`src/rtl/fifo8x9_ctrl.sv`:
```
// rtl/fifo8x9_ctrl.sv - Control for an external 8x9 FIFO memory with a registered output word.
// Tracks occupancy and shadow pointers; memory pointers are cleared rather than incremented past 7.
module fifo8x9_ctrl #(
  parameter int unsigned AFULL_LVL = 6
) (
  input  logic       clk,
  input  logic       rst,
  input  logic       flush,
  input  logic       in_valid,
  output logic       in_ready,
  input  logic [8:0] in_data,
  output logic       out_valid,
  input  logic       out_ready,
  output logic [8:0] out_data,
  output logic [3:0] count,
  output logic       full,
  output logic       empty,
  output logic       almost_full,
  output logic [3:0] peak,
  output logic       mem_wren,
  output logic       mem_wr_inc,
  output logic       mem_wr_ptr_clr,
  output logic       mem_rden,
  output logic       mem_rd_inc,
  output logic       mem_rd_ptr_clr,
  output logic [8:0] mem_din,
  input  logic [8:0] mem_dout
);

  typedef enum logic {
    ST_CLEAR = 1'b0,
    ST_RUN   = 1'b1
  } state_e;

  state_e     state_q, state_d;
  logic [3:0] mem_cnt_q, mem_cnt_d;
  logic [2:0] wr_idx_q, wr_idx_d;
  logic [2:0] rd_idx_q, rd_idx_d;
  logic       out_valid_q, out_valid_d;
  logic [8:0] out_data_q, out_data_d;
  logic [3:0] peak_q, peak_d;
  logic [3:0] count_d;

  logic run;
  logic push;
  logic fetch;
  logic pop;

  assign run      = (state_q == ST_RUN);
  assign in_ready = run && (mem_cnt_q < 4'd8);

  // A flush cycle discards any handshake presented alongside it.
  assign push  = run && !flush && in_valid && in_ready;
  assign fetch = run && !flush && (mem_cnt_q != 4'd0) && (!out_valid_q || out_ready);
  assign pop   = run && !flush && out_valid_q && out_ready;

  assign mem_wren       = push;
  assign mem_wr_inc     = push && (wr_idx_q != 3'd7);
  assign mem_wr_ptr_clr = !run || (push && (wr_idx_q == 3'd7));
  assign mem_rden       = fetch;
  assign mem_rd_inc     = fetch && (rd_idx_q != 3'd7);
  assign mem_rd_ptr_clr = !run || (fetch && (rd_idx_q == 3'd7));
  assign mem_din        = in_data;

  assign out_valid   = out_valid_q;
  assign out_data    = out_data_q;
  assign count       = mem_cnt_q + {3'd0, out_valid_q};
  assign full        = (mem_cnt_q == 4'd8);
  assign empty       = (count == 4'd0);
  assign almost_full = (32'(count) >= AFULL_LVL);
  assign peak        = peak_q;

  always_comb begin
    state_d     = state_q;
    mem_cnt_d   = mem_cnt_q;
    wr_idx_d    = wr_idx_q;
    rd_idx_d    = rd_idx_q;
    out_valid_d = out_valid_q;
    out_data_d  = out_data_q;
    peak_d      = peak_q;
    count_d     = 4'd0;

    case (state_q)
      ST_CLEAR: begin
        state_d  = ST_RUN;
        wr_idx_d = 3'd0;
        rd_idx_d = 3'd0;
      end
      ST_RUN: begin
        if (flush) begin
          state_d     = ST_CLEAR;
          mem_cnt_d   = 4'd0;
          wr_idx_d    = 3'd0;
          rd_idx_d    = 3'd0;
          out_valid_d = 1'b0;
          out_data_d  = 9'd0;
          peak_d      = 4'd0;
        end else begin
          mem_cnt_d = mem_cnt_q + {3'd0, push} - {3'd0, fetch};
          if (push) begin
            wr_idx_d = wr_idx_q + 3'd1;
          end
          if (fetch) begin
            rd_idx_d    = rd_idx_q + 3'd1;
            out_valid_d = 1'b1;
            out_data_d  = mem_dout;
          end else if (pop) begin
            out_valid_d = 1'b0;
          end
          count_d = mem_cnt_d + {3'd0, out_valid_d};
          if (count_d > peak_q) begin
            peak_d = count_d;
          end
        end
      end
      default: begin
        state_d = ST_CLEAR;
      end
    endcase
  end

  always_ff @(posedge clk) begin
    if (rst) begin
      state_q     <= ST_CLEAR;
      mem_cnt_q   <= 4'd0;
      wr_idx_q    <= 3'd0;
      rd_idx_q    <= 3'd0;
      out_valid_q <= 1'b0;
      out_data_q  <= 9'd0;
      peak_q      <= 4'd0;
    end else begin
      state_q     <= state_d;
      mem_cnt_q   <= mem_cnt_d;
      wr_idx_q    <= wr_idx_d;
      rd_idx_q    <= rd_idx_d;
      out_valid_q <= out_valid_d;
      out_data_q  <= out_data_d;
      peak_q      <= peak_d;
    end
  end

endmodule

```
`config.mk`:
```
export PLATFORM = ihp-sg13g2
export DESIGN_NAME = fifo8x9_ctrl
export DESIGN_NICKNAME = d
export VERILOG_FILES = /design/src/rtl/fifo8x9_ctrl.sv
export SDC_FILE = /design/constraint.sdc
export NUM_CORES = 1
export LEC_CHECK = 0
export BUFFER_PORTS_ARGS = -buffer_cell sg13g2_buf_2
export CAP_MARGIN = 15
export CELL_PAD_IN_SITES_DETAIL_PLACEMENT = 2
export CELL_PAD_IN_SITES_GLOBAL_PLACEMENT = 2
export CORE_MARGIN = 24
export CORE_UTILIZATION = 32
export DETAILED_ROUTE_END_ITERATION = 6
export GPL_TIMING_DRIVEN = 0
export MAX_ROUTING_LAYER = Metal4
export PLACE_DENSITY = 0.86
export SLEW_MARGIN = 30
export SYNTH_ARGS = -nofsm -noshare
export SYNTH_HDL_FRONTEND = slang
export SYNTH_SLANG_ARGS = --single-unit
```
`constraint.sdc`:
```
create_clock -name clk -period 2.8 [get_ports clk]
set_input_delay 0.56 -clock clk [delete_from_list [all_inputs] [get_ports clk]]
set_output_delay 0.56 -clock clk [all_outputs]
set_load 0.03 [all_outputs]
```
`ihp-sg13g2_excerpts/config.mk`:
```
# Excerpt of ihp-sg13g2/config.mk
# A value set with ?= is a default, which the design's own settings replace.
export DONT_USE_CELLS += \
sg13g2_lgcp_1 \
sg13g2_sighold \
sg13g2_slgcp_1 \
sg13g2_dfrbp_2
export IO_PLACER_V ?= Metal2
export IO_PLACER_H ?= Metal3
export CORE_MARGIN ?= 17.5
export PLACE_DENSITY ?= 0.65
export MIN_ROUTING_LAYER    ?= Metal2
export MAX_ROUTING_LAYER    ?= Metal5
```
`ihp-sg13g2_excerpts/tech.lef`:
```
# Excerpt of ihp-sg13g2/lef/sg13g2_tech.lef
LAYER Metal2
  TYPE ROUTING ;
  DIRECTION VERTICAL ;
  PITCH 0.48 ;
  WIDTH 0.20 ;
END Metal2
LAYER Metal3
  TYPE ROUTING ;
  DIRECTION HORIZONTAL ;
  PITCH 0.42 ;
  WIDTH 0.20 ;
END Metal3
LAYER Metal4
  TYPE ROUTING ;
  DIRECTION VERTICAL ;
  PITCH 0.48 ;
  WIDTH 0.20 ;
END Metal4
LAYER Metal5
  TYPE ROUTING ;
  DIRECTION HORIZONTAL ;
  PITCH 0.42 ;
  WIDTH 0.20 ;
END Metal5
# Excerpt of ihp-sg13g2/lef/sg13g2_stdcell.lef
SITE CoreSite
  CLASS CORE ;
  SIZE 0.48 BY 3.78 ;
END CoreSite
```
`ihp-sg13g2_excerpts/setRC.tcl`:
```
# Excerpt of ihp-sg13g2/setRC.tcl
# Resistance in kohm and capacitance in pF, per um of wire. Final timing uses extracted values instead.
set_layer_rc -layer Metal2 -resistance 2.53519E-03 -capacitance 1.69121E-04
set_layer_rc -layer Metal3 -resistance 1.54329E-03 -capacitance 1.82832E-04
set_layer_rc -layer Metal4 -resistance 6.31424E-04 -capacitance 1.66454E-04
set_layer_rc -layer Metal5 -resistance 6.84051E-04 -capacitance 8.57431E-05
set_wire_rc -signal -resistance 2.07259E-03 -capacitance 1.73072E-04
set_wire_rc -clock -resistance 2.48603E-03 -capacitance 1.44812E-04
```
`ihp-sg13g2_excerpts/cells.lib`:
```
/* Excerpt of the cell library that the flow read, with its values unchanged. Cells: for some kinds
   of gate, the type with the most total area after synthesis of the first run. Some cells of the
   worst setup path after synthesis of the first run are included. Some of that path's arcs have
   their delay table, with only the index points near the path's slews and loads. Other cells,
   attributes and tables are omitted. */
/* ihp-sg13g2/lib/sg13g2_stdcell_typ_1p20V_25C.lib */
library (sg13g2_stdcell_typ_1p20V_25C) {
  delay_model : table_lookup;
  capacitive_load_unit (1,pf);
  leakage_power_unit : "1pW";
  time_unit : "1ns";
  voltage_unit : "1V";
  nom_temperature : 25;
  nom_voltage : 1.2;
  operating_conditions (sg13g2_stdcell_typ_1p20V_25C) {
    process : 1;
    temperature : 25;
    voltage : 1.2;
  }
  lu_table_template (TIMING_DELAY_7x7ds1) {
    variable_1 : input_net_transition;
    variable_2 : total_output_net_capacitance;
  }
  cell (sg13g2_buf_1) {
    area : 7.2576;
    cell_leakage_power : 110.317;
    pin (X) {
      direction : "output";
      function : "A";
      max_capacitance : 0.3;
      timing () {
        related_pin : "A";
        timing_sense : positive_unate;
        timing_type : combinational;
        cell_fall (TIMING_DELAY_7x7ds1) {
          index_1 ("0.0186, 0.0966, 0.174");
          index_2 ("0.001, 0.0234, 0.039");
          values ( \
            "0.0526983, 0.107891, 0.142774", \
            "0.0854813, 0.142136, 0.177085", \
            "0.105421, 0.163464, 0.198522" \
          );
        }
      }
    }
    pin (A) {
      direction : "input";
      capacitance : 0.00226339;
    }
  }
  cell (sg13g2_dfrbpq_1) {
    area : 48.9888;
    cell_leakage_power : 510.516;
    pin (Q) {
      direction : "output";
      function : "IQ";
      max_capacitance : 0.3;
    }
    pin (CLK) {
      direction : "input";
      capacitance : 0.00276968;
    }
    pin (D) {
      direction : "input";
      capacitance : 0.00141962;
    }
    pin (RESET_B) {
      direction : "input";
      capacitance : 0.00508666;
    }
    ff (IQ,IQN) {
      clear : "RESET_B'";
      clocked_on : "CLK";
      next_state : "D";
    }
  }
  cell (sg13g2_nand2_1) {
    area : 7.2576;
    cell_leakage_power : 81.2456;
    pin (Y) {
      direction : "output";
      function : "!(A*B)";
      max_capacitance : 0.3;
    }
    pin (A) {
      direction : "input";
      capacitance : 0.00288593;
    }
    pin (B) {
      direction : "input";
      capacitance : 0.00297812;
    }
  }
  cell (sg13g2_nand3_1) {
    area : 9.072;
    pin (Y) {
      direction : "output";
      function : "!(A*B*C)";
      max_capacitance : 0.3;
      timing () {
        related_pin : "A";
        timing_sense : negative_unate;
        timing_type : combinational;
        cell_fall (TIMING_DELAY_7x7ds1) {
          index_1 ("0.0966, 0.174, 0.3294");
          index_2 ("0.001, 0.0234");
          values ( \
            "0.0694206, 0.217081", \
            "0.0856332, 0.252329", \
            "0.108146, 0.311207" \
          );
        }
      }
    }
    pin (A) {
      direction : "input";
      capacitance : 0.00287977;
    }
    pin (B) {
      direction : "input";
      capacitance : 0.00300949;
    }
    pin (C) {
      direction : "input";
      capacitance : 0.00297917;
    }
  }
  cell (sg13g2_nor2b_1) {
    area : 9.072;
    pin (Y) {
      direction : "output";
      function : "!(A+!B_N)";
      max_capacitance : 0.3;
      timing () {
        related_pin : "A";
        timing_sense : negative_unate;
        timing_type : combinational;
        cell_rise (TIMING_DELAY_7x7ds1) {
          index_1 ("0.0186, 0.0966");
          index_2 ("0.001, 0.0234");
          values ( \
            "0.035322, 0.168088", \
            "0.0582541, 0.20336" \
          );
        }
      }
    }
    pin (A) {
      direction : "input";
      capacitance : 0.00292348;
    }
    pin (B_N) {
      direction : "input";
      capacitance : 0.00226593;
    }
  }
  cell (sg13g2_o21ai_1) {
    area : 9.072;
    cell_leakage_power : 126.64;
    pin (Y) {
      direction : "output";
      function : "!((A1+A2)*B1)";
      max_capacitance : 0.3;
      timing () {
        related_pin : "A1";
        timing_sense : negative_unate;
        timing_type : combinational;
        cell_rise (TIMING_DELAY_7x7ds1) {
          index_1 ("0.0966, 0.174, 0.3294");
          index_2 ("0.0234, 0.039, 0.0648");
          values ( \
            "0.256032, 0.363672, 0.540956", \
            "0.283765, 0.391799, 0.569293", \
            "0.334521, 0.447091, 0.626565" \
          );
        }
      }
    }
    pin (A1) {
      direction : "input";
      capacitance : 0.00337155;
    }
    pin (A2) {
      direction : "input";
      capacitance : 0.0033406;
    }
    pin (B1) {
      direction : "input";
      capacitance : 0.00320963;
    }
  }
  cell (sg13g2_xnor2_1) {
    area : 14.5152;
    cell_leakage_power : 194.767;
    pin (Y) {
      direction : "output";
      function : "!(A^B)";
      max_capacitance : 0.3;
    }
    pin (A) {
      direction : "input";
      capacitance : 0.00562179;
    }
    pin (B) {
      direction : "input";
      capacitance : 0.00508831;
    }
  }
}
```
=== Cells and area after synthesis of the first run, for the excerpt's cell types ===
{| class="wikitable"
|+ Instances and area
! cell !! number !! area of all instances (sq um)
|-
| dfrbpq_1 || 25 || 1,224.7
|-
| nand2_1 || 25 || 181.4
|-
| nand3_1 || 20 || 181.4
|-
| o21ai_1 || 20 || 181.4
|-
| buf_1 || 19 || 137.9
|-
| xnor2_1 || 9 || 130.6
|-
| nor2b_1 || 5 || 45.4
|-
| other types (24) || 110 || 1,124.7
|-
| total || 233 || 3,207.7
|}

=== Worst setup path after synthesis of the first run, arc by arc ===
OpenSTA, ideal clock, no wires.

* Kind: input to output
* Input arrival: 0.5600 ns

{| class="wikitable"
|+ Arcs
! cell !! pins !! transitions !! input slew (ns) !! output load (pF) !! cell delay (ns)
|-
| buf_8 || A to X || fall to fall || 0.0000 || 0.0255 || 0.0628
|-
| nor2b_1 || A to Y || fall to rise || 0.0245 || 0.0172 || 0.1339
|-
| buf_1 || A to X || rise to rise || 0.1585 || 0.0291 || 0.1824
|-
| nand3_1 || A to Y || rise to fall || 0.1274 || 0.0022 || 0.0844
|-
| buf_1 || A to X || fall to fall || 0.0627 || 0.0162 || 0.1091
|-
| buf_1 || A to X || fall to fall || 0.0594 || 0.0294 || 0.1391
|-
| o21ai_1 || A1 to Y || fall to rise || 0.0978 || 0.0300 || 0.3020
|}

* Arrival time: 1.5738 ns
* Required time: 2.2400 ns
* Path slack: 0.6662 ns

==> results.sh, run 1 <==
export IMPL_status="finished clean"
export IMPL_viasPerCell=5.75
export IMPL_clkTransAtPathRegs_ns=0.05
export IMPL_grt_total_usage=0.0809
export IMPL_cts_buffer_depth=2
export IMPL_fillCellCount=682
export IMPL_wl_metal3_mm=4.28
export IMPL_die_w_um=148
export IMPL_timing_fmax_mhz=391
export IMPL_finalHoldViolCount=0
export IMPL_drv_fanout=0
export IMPL_leakagePower_nw=341
export IMPL_seq_area_mm2=0.00122
export IMPL_io_buffers=48
export IMPL_dr_pass1_iters=4
export IMPL_clkLatencyLatePin_ns=0.20
export IMPL_root_buffer="buf_4"
export IMPL_required_ns=2.24
export IMPL_synth_top_cell_by_area="dfrbpq_1"
export IMPL_gp_congestion=0.671
export IMPL_routedWlPerCell_um=28.1
export IMPL_rr_endpoint="peak[2]"
export IMPL_crit_top_cell="buf_1"
export IMPL_post_place_ws_ns=0.0825
export IMPL_critPathMaxFanout=8
export IMPL_finalSetupViolCount=0
export IMPL_rrSetupSlack_ns=0.50
export IMPL_timing_hold_ws_ns=0.311
export IMPL_synth_seq_cells=25
export IMPL_min_delay_start="out_data[0]"
export IMPL_r2r_start="out_valid"
export IMPL_layout_cells_most_common="buf_2"
export IMPL_dieArea_mm2=0.0219
export IMPL_nets=349
export IMPL_drive_gt1_frac=0.180
export IMPL_via_count=1880
export IMPL_dp_hpwl_mm=7.60
export IMPL_fin_area_mm2=0.00401
export IMPL_rsz0062_at_grt="false"
export IMPL_grt_pass1_vias=2115
export IMPL_cts_sinks=25
export IMPL_fp_dieH_um=148
export IMPL_worst_slew_pin_slew_ns=0.423
export IMPL_drt_initial_drc_count=100
export IMPL_diodes=0
export IMPL_maxSlewViolCount=0
export IMPL_drt_wl_total_mm=9.20
export IMPL_placed_cell_area_mm2=0.00392
export IMPL_ant_nets=0
export IMPL_cp_arrival_ns=2.00
export IMPL_worst_ir_drop_vdd_v=0.00167
export IMPL_metal4WireLength_um=147
export IMPL_grt_pass1_wl_mm=14.5
export IMPL_powerDensity_mw_per_mm2=178
export IMPL_grt_max_degree=9
export IMPL_holdCritPathClass="flop to flop"
export IMPL_worstHoldPathCells=2
export IMPL_rows=25
export IMPL_cts_tree="built"
export IMPL_whs_endpoint="out_data[0]"
export IMPL_multi_input_area_mm2=0.00174
export IMPL_path_class="primary input to primary output"
export IMPL_grt_antenna_before_repair=0
export IMPL_final_cell_mix="buf_2 (48), buf_1 (33), nand2_1 (25), dfrbpq_1 (25), tiehi (25)"
export IMPL_tap_cell_count=0
export IMPL_metal2Wirelength_mm=4.77
export IMPL_ys_seq_area_frac=0.382
export IMPL_tns_ns=0
export IMPL_io_pins=60
export IMPL_drc=0
export IMPL_start_kind="primary input"
export IMPL_post_route_period_util=0.914
export IMPL_ys_types=31
export IMPL_cts_made_buffers=5
export IMPL_synth_top_cell_area_share=0.382
export IMPL_ctsHoldBuffers=0
export IMPL_yosysWarnings=1
export IMPL_crit_path_top_delay_cell="buf_1"
export IMPL_cp_end_kind="primary output"
export IMPL_final_setup_worst_slack_ns=0.241
export IMPL_ctsHtreeMaxLevel=2
export IMPL_syn_area_mm2=0.00321
export IMPL_initial_core_util=0.340
export IMPL_crit_chain="buf_8, buf_1, nor2b_2, buf_1, buf_1, nand3_1, buf_1, buf_1, buf_1, nor2b_1, buf_2"
export IMPL_cpPeakStageDelay_ns=0.18
export IMPL_core_area_mm2=0.00943
export IMPL_reg2regPathDepth=10
export IMPL_slew_limit_headroom=0.831
export IMPL_fin_skew_ns=0.00432
export IMPL_period_needed_ns=2.56
export IMPL_avgSynthCellArea_um2=13.8
export IMPL_syn_inst=233
export IMPL_area_growth_syn_to_layout_pct=25.1
export IMPL_cap_viol_max_count=0
export IMPL_grt_overflow_total=0
export IMPL_synth_area_top_cells="dfrbpq_1 (38%), nand2_1 (5.7%), nand3_1 (5.7%)"
[repair_timing]
action / CTS / global route
setup buffers: 0 / 0
resized for setup: 0 / 1
setup endpoints to repair: 0 / 1
[per-layer routing]
layer,share of wire,GRT usage
Metal2,0.52,0.144
Metal3,0.47,0.0947
Metal4,0.016,0
Metal5,0,-
[cells in the mapped netlist]
cell,number
a21o_1,2
a21oi_1,14
a221oi_1,4
a22oi_1,5
and2_1,7
and4_1,2
buf_1,19
buf_4,1
buf_8,1
dfrbpq_1,25
inv_1,12
mux2_1,2
nand2_1,25
nand2b_1,5
nand2b_2,1
nand3_1,20
nand3b_1,3
nand4_1,8
nor2_1,13
nor2b_1,5
nor2b_2,1
nor3_1,11
nor4_1,5
nor4_2,1
o21ai_1,20
or2_1,1
or3_1,1
or4_1,2
tiehi,1
xnor2_1,9
xor2_1,7
[critical path, delay by kind of cell]
kind          cells  cell delay [ns]
buf+inv           8             1.10
simple gates      3             0.35
[flip-flops by register name, indices dropped and copies added, names as in the netlist]
| signal | flops |
|---|---|
| wr_idx_q | 3 |
| out_data | 9 |
| rd_idx_q | 3 |
| peak | 4 |
| run | 1 |
| out_valid | 1 |
| mem_cnt_q | 4 |
[kinds of logic (layout without fill, tap and decap cells)]
logic type                count (synthesis)  in the layout  share of synthesized area
AOI/OAI and AO/OA                        45             45                      0.139
xor gates and xnor gates                 16             16                     0.0724
buffers and inverters                    33            103                     0.0752
DFF                                      25             25                      0.382
muxes                                     2              2                     0.0113
other                                     1             25                    0.00226
and+or+nand+nor                         111            111                      0.318
[stage by stage]
step | power [mW] | cells | utilization
after floorplan | 0.533 | 257 | -
after global placement | 0.556 | 305 | 0.405
after detailed placement | 0.561 | 319 | 0.415
after CTS | 0.716 | 327 | 0.425
after global routing | 0.738 | 327 | 0.425
final | 0.712 | 327 | 0.425
[where the power goes]
| part | switching [mW] | internal, mW |
|---|---|---|
| Combinational | 0.0455 | 0.0246 |
| Clock | 0.0884 | 0.0695 |
| Sequential | 0.00116 | 0.483 |
| Total | 0.135 | 0.577 |
[worst max path at each step]
stage / start / to / slack, ns / cells past startpoint
floorplan: flush / mem_rd_ptr_clr / 0.67 / 7
global placement: flush / peak[0] / 0.28 / 10
detailed placement: flush / peak[2] / 0.08 / 12
CTS: flush / mem_rd_inc / 0.13 / 11
global route: flush / mem_rd_inc / 0.07 / 11
finish: flush / mem_rd_inc / 0.24 / 11
[cell type report]
cell class                      count  share of cell area
Inverter                           12              0.0163
Sequential cell                    25               0.305
Clock buffer                        5              0.0181
Buffer                             21              0.0439
Multi-Input combinational cell    174               0.433
Clock inverter                      3             0.00407
Tie cell                           25              0.0452
Timing Repair Buffer               62               0.134
Power figures use the tool's default switching activity.
==> inputs of run 2 (changes only) <==
ABC_AREA = 1   (was not set)
CORE_UTILIZATION = 30   (was 32)
PLACE_DENSITY = 0.85   (was 0.86)
==> run 2 against run 1 <==
  * Cell count fell by 9.2%
  * Clock power is essentially flat
  * First-iteration DRC count is 38% lower
  * Register-to-register slack better by 0.37 ns
  * Die area fell by 5.2%
  * Critical path type unchanged
==> results.sh, run 2 <==
export IMPL_yosysWarnings=1
export IMPL_synth_seq_cells=25
export IMPL_critPathMaxFanout=8
export IMPL_finalSetupViolCount=0
export IMPL_powerDensity_mw_per_mm2=200
export IMPL_combPwrFrac=0.088
export IMPL_grt_total_usage=0.0713
export IMPL_cts_buffer_depth=2
export IMPL_diodes=0
export IMPL_synth_area_top_cells="dfrbpq_1 (44%), nand2_1 (11%), nor2_1 (6.8%)"
export IMPL_via_count=1537
export IMPL_cp_num_buf_inv=6
export IMPL_fp_dieH_um=144
export IMPL_largest_reg_flops=9
export IMPL_io_pins=60
export IMPL_tns_ns=0
export IMPL_worst_ir_drop_vdd_v=0.00132
export IMPL_p_seq_frac=0.686
export IMPL_drive_gt1_frac=0.226
export IMPL_finalHoldViolCount=0
export IMPL_cap_viol_max_count=0
export IMPL_grt_antenna_before_repair=0
export IMPL_holdCritPathClass="flop to flop"
export IMPL_wl_metal3_mm=3.41
export IMPL_placed_cell_area_mm2=0.00343
export IMPL_clkLatencyLatePin_ns=0.20
export IMPL_status="finished clean"
export IMPL_ctsHoldBuffers=0
export IMPL_synth_top_cell_area_share=0.441
export IMPL_grt_max_degree=9
export IMPL_fin_skew_ns=0.00547
export IMPL_timing_fmax_mhz=449
export IMPL_whs_endpoint="out_data[5]"
export IMPL_min_delay_start="out_data[5]"
export IMPL_drc=0
export IMPL_avgSynthCellArea_um2=13.2
export IMPL_maxSlewViolCount=0
export IMPL_clkTransAtPathRegs_ns=0.05
export IMPL_dr_pass1_iters=4
export IMPL_cpPeakStageDelay_ns=0.18
export IMPL_gp_congestion=0.629
export IMPL_ant_nets=0
export IMPL_ys_seq_area_frac=0.441
export IMPL_metal4WireLength_um=74
export IMPL_die_w_um=144
export IMPL_dieArea_mm2=0.0208
export IMPL_rsz0062_at_grt="false"
export IMPL_slew_limit_headroom=0.903
export IMPL_tap_cell_count=0
export IMPL_layout_cells_most_common="buf_2"
export IMPL_worst_slew_pin_slew_ns=0.243
export IMPL_netSwitchingFraction=0.187
export IMPL_metal2Wirelength_mm=4.24
export IMPL_ctsHtreeMaxLevel=2
export IMPL_routedWlPerCell_um=26.0
export IMPL_final_cell_mix="buf_2 (49), nand2_1 (43), nor2_1 (26), inv_1 (26)"
export IMPL_cp_end_kind="primary output"
export IMPL_clkPwrFrac=0.226
export IMPL_syn_area_mm2=0.00278
export IMPL_cts_made_buffers=5
export IMPL_p_int_mw=0.573
export IMPL_fin_area_mm2=0.00352
export IMPL_rrSetupSlack_ns=0.87
export IMPL_viasPerCell=5.18
export IMPL_fillCellCount=620
export IMPL_p_switching_mw=0.132
export IMPL_cts_resized=0
export IMPL_grt_pass1_wl_mm=12.2
export IMPL_r2r_start="run"
export IMPL_required_ns=2.24
export IMPL_reg2regPathDepth=18
export IMPL_rows=24
export IMPL_top_layer_used="Metal4"
export IMPL_cts_sinks=25
export IMPL_worstHoldPathCells=2
export IMPL_total_power_mw=0.705
export IMPL_synthFlopType="dfrbpq_1"
export IMPL_drv_fanout=0
export IMPL_drt_initial_drc_count=62
export IMPL_crit_path_top_delay_cell="buf_1"
export IMPL_leakagePower_nw=330
export IMPL_post_route_period_util=0.795
export IMPL_grt_pass1_vias=1802
export IMPL_grt_overflow_total=0
export IMPL_io_buffers=49
export IMPL_root_buffer="buf_4"
export IMPL_rr_endpoint="peak[2]"
export IMPL_synth_top_cell_by_area="dfrbpq_1"
export IMPL_nets=319
export IMPL_cts_tree="built"
export IMPL_syn_inst=211
export IMPL_area_growth_syn_to_layout_pct=26.8
export IMPL_crit_chain="buf_2, inv_1, nand2_2, nor2_2, nand2_1, inv_1, buf_1, buf_1, buf_2"
export IMPL_synthTopCellsByCount="nand2_1 (43), nor2_1 (26), dfrbpq_1 (25)"
export IMPL_ys_types=22
export IMPL_cts_setup_buffers=0
export IMPL_cpLargestDelayFamily="buffers and inverters"
export IMPL_start_kind="primary input"
export IMPL_core_area_mm2=0.00871
export IMPL_initial_core_util=0.319
export IMPL_path_class="primary input to primary output"
export IMPL_cp_arrival_ns=1.67
export IMPL_period_needed_ns=2.23
export IMPL_synth_most_common_cell="nand2_1"
export IMPL_drt_wl_total_mm=7.73
export IMPL_dp_hpwl_mm=6.47
[run 2: layout make-up]
cell class	count	area [um2]	area share
buffer	14	125	0.0356
clock buffer	5	72.6	0.0206
clock inverter	3	16.3	0.00464
inverter	24	132	0.0376
multi-input combinational	147	1290	0.365
sequential	25	1220	0.348
tie	25	181	0.0515
timing repair buffer	54	481	0.137
[run 2: how the worst max path moves through the flow]
stage / cells after the start / from / end / slack (ns)
5_1_grt: 19 / flush / peak[2] / 0.41
3_5_place_dp: 19 / flush / peak[2] / 0.45
2_1_floorplan: 15 / flush / peak[0] / 0.85
3_3_place_gp: 16 / flush / peak[2] / 0.49
4_1_cts: 9 / flush / mem_rden / 0.55
6_report: 9 / flush / mem_rden / 0.57
[run 2: metrics by stage]
stage	util	hold WS (ns)	setup slack, ns	instances
after floorplan	-	0.292	0.848	235
after global placement	0.390	0.298	0.492	284
after detailed placement	0.394	0.308	0.449	289
after CTS	0.404	0.323	0.550	297
after global routing	0.404	0.346	0.413	297
final	0.404	0.320	0.575	297
[run 2: cell families (layout without fill, tap and decap cells)]
logic type	count (synthesis)	in the layout	share of synthesized area
XOR/XNOR	6	6	0.0314
other	1	25	0.00261
AO/OA/AOI/OAI	32	32	0.114
buffers and inverters	38	100	0.0928
flip-flops	25	25	0.441
AND/OR/NAND/NOR	109	109	0.318
[run 2: metal layers]
layer | vias up | track usage
Metal1 | 837 | -
Metal2 | 693 | 0.133
Metal4 | 0 | 0
Metal3 | 7 | 0.0790
Metal5 | - | -
[run 2: power groups by stage]
| stage | combinational, mW | sequential [mW] | clock [mW] |
|---|---|---|---|
| detailed placement | 0.0622 | 0.491 | 0 |
| finish | 0.0617 | 0.484 | 0.160 |
| global route | 0.0692 | 0.483 | 0.183 |
| global placement | 0.0592 | 0.491 | 0 |
| floorplan | 0.0368 | 0.492 | 0 |
| CTS | 0.0625 | 0.483 | 0.168 |
[run 2: tightest hold or removal path, delay by kind of cell, from the launching register on]
family / cells / cell delay (ns)
flops: 1 / 0.19
compound gates: 1 / 0.07
simple gates: 1 / 0.04
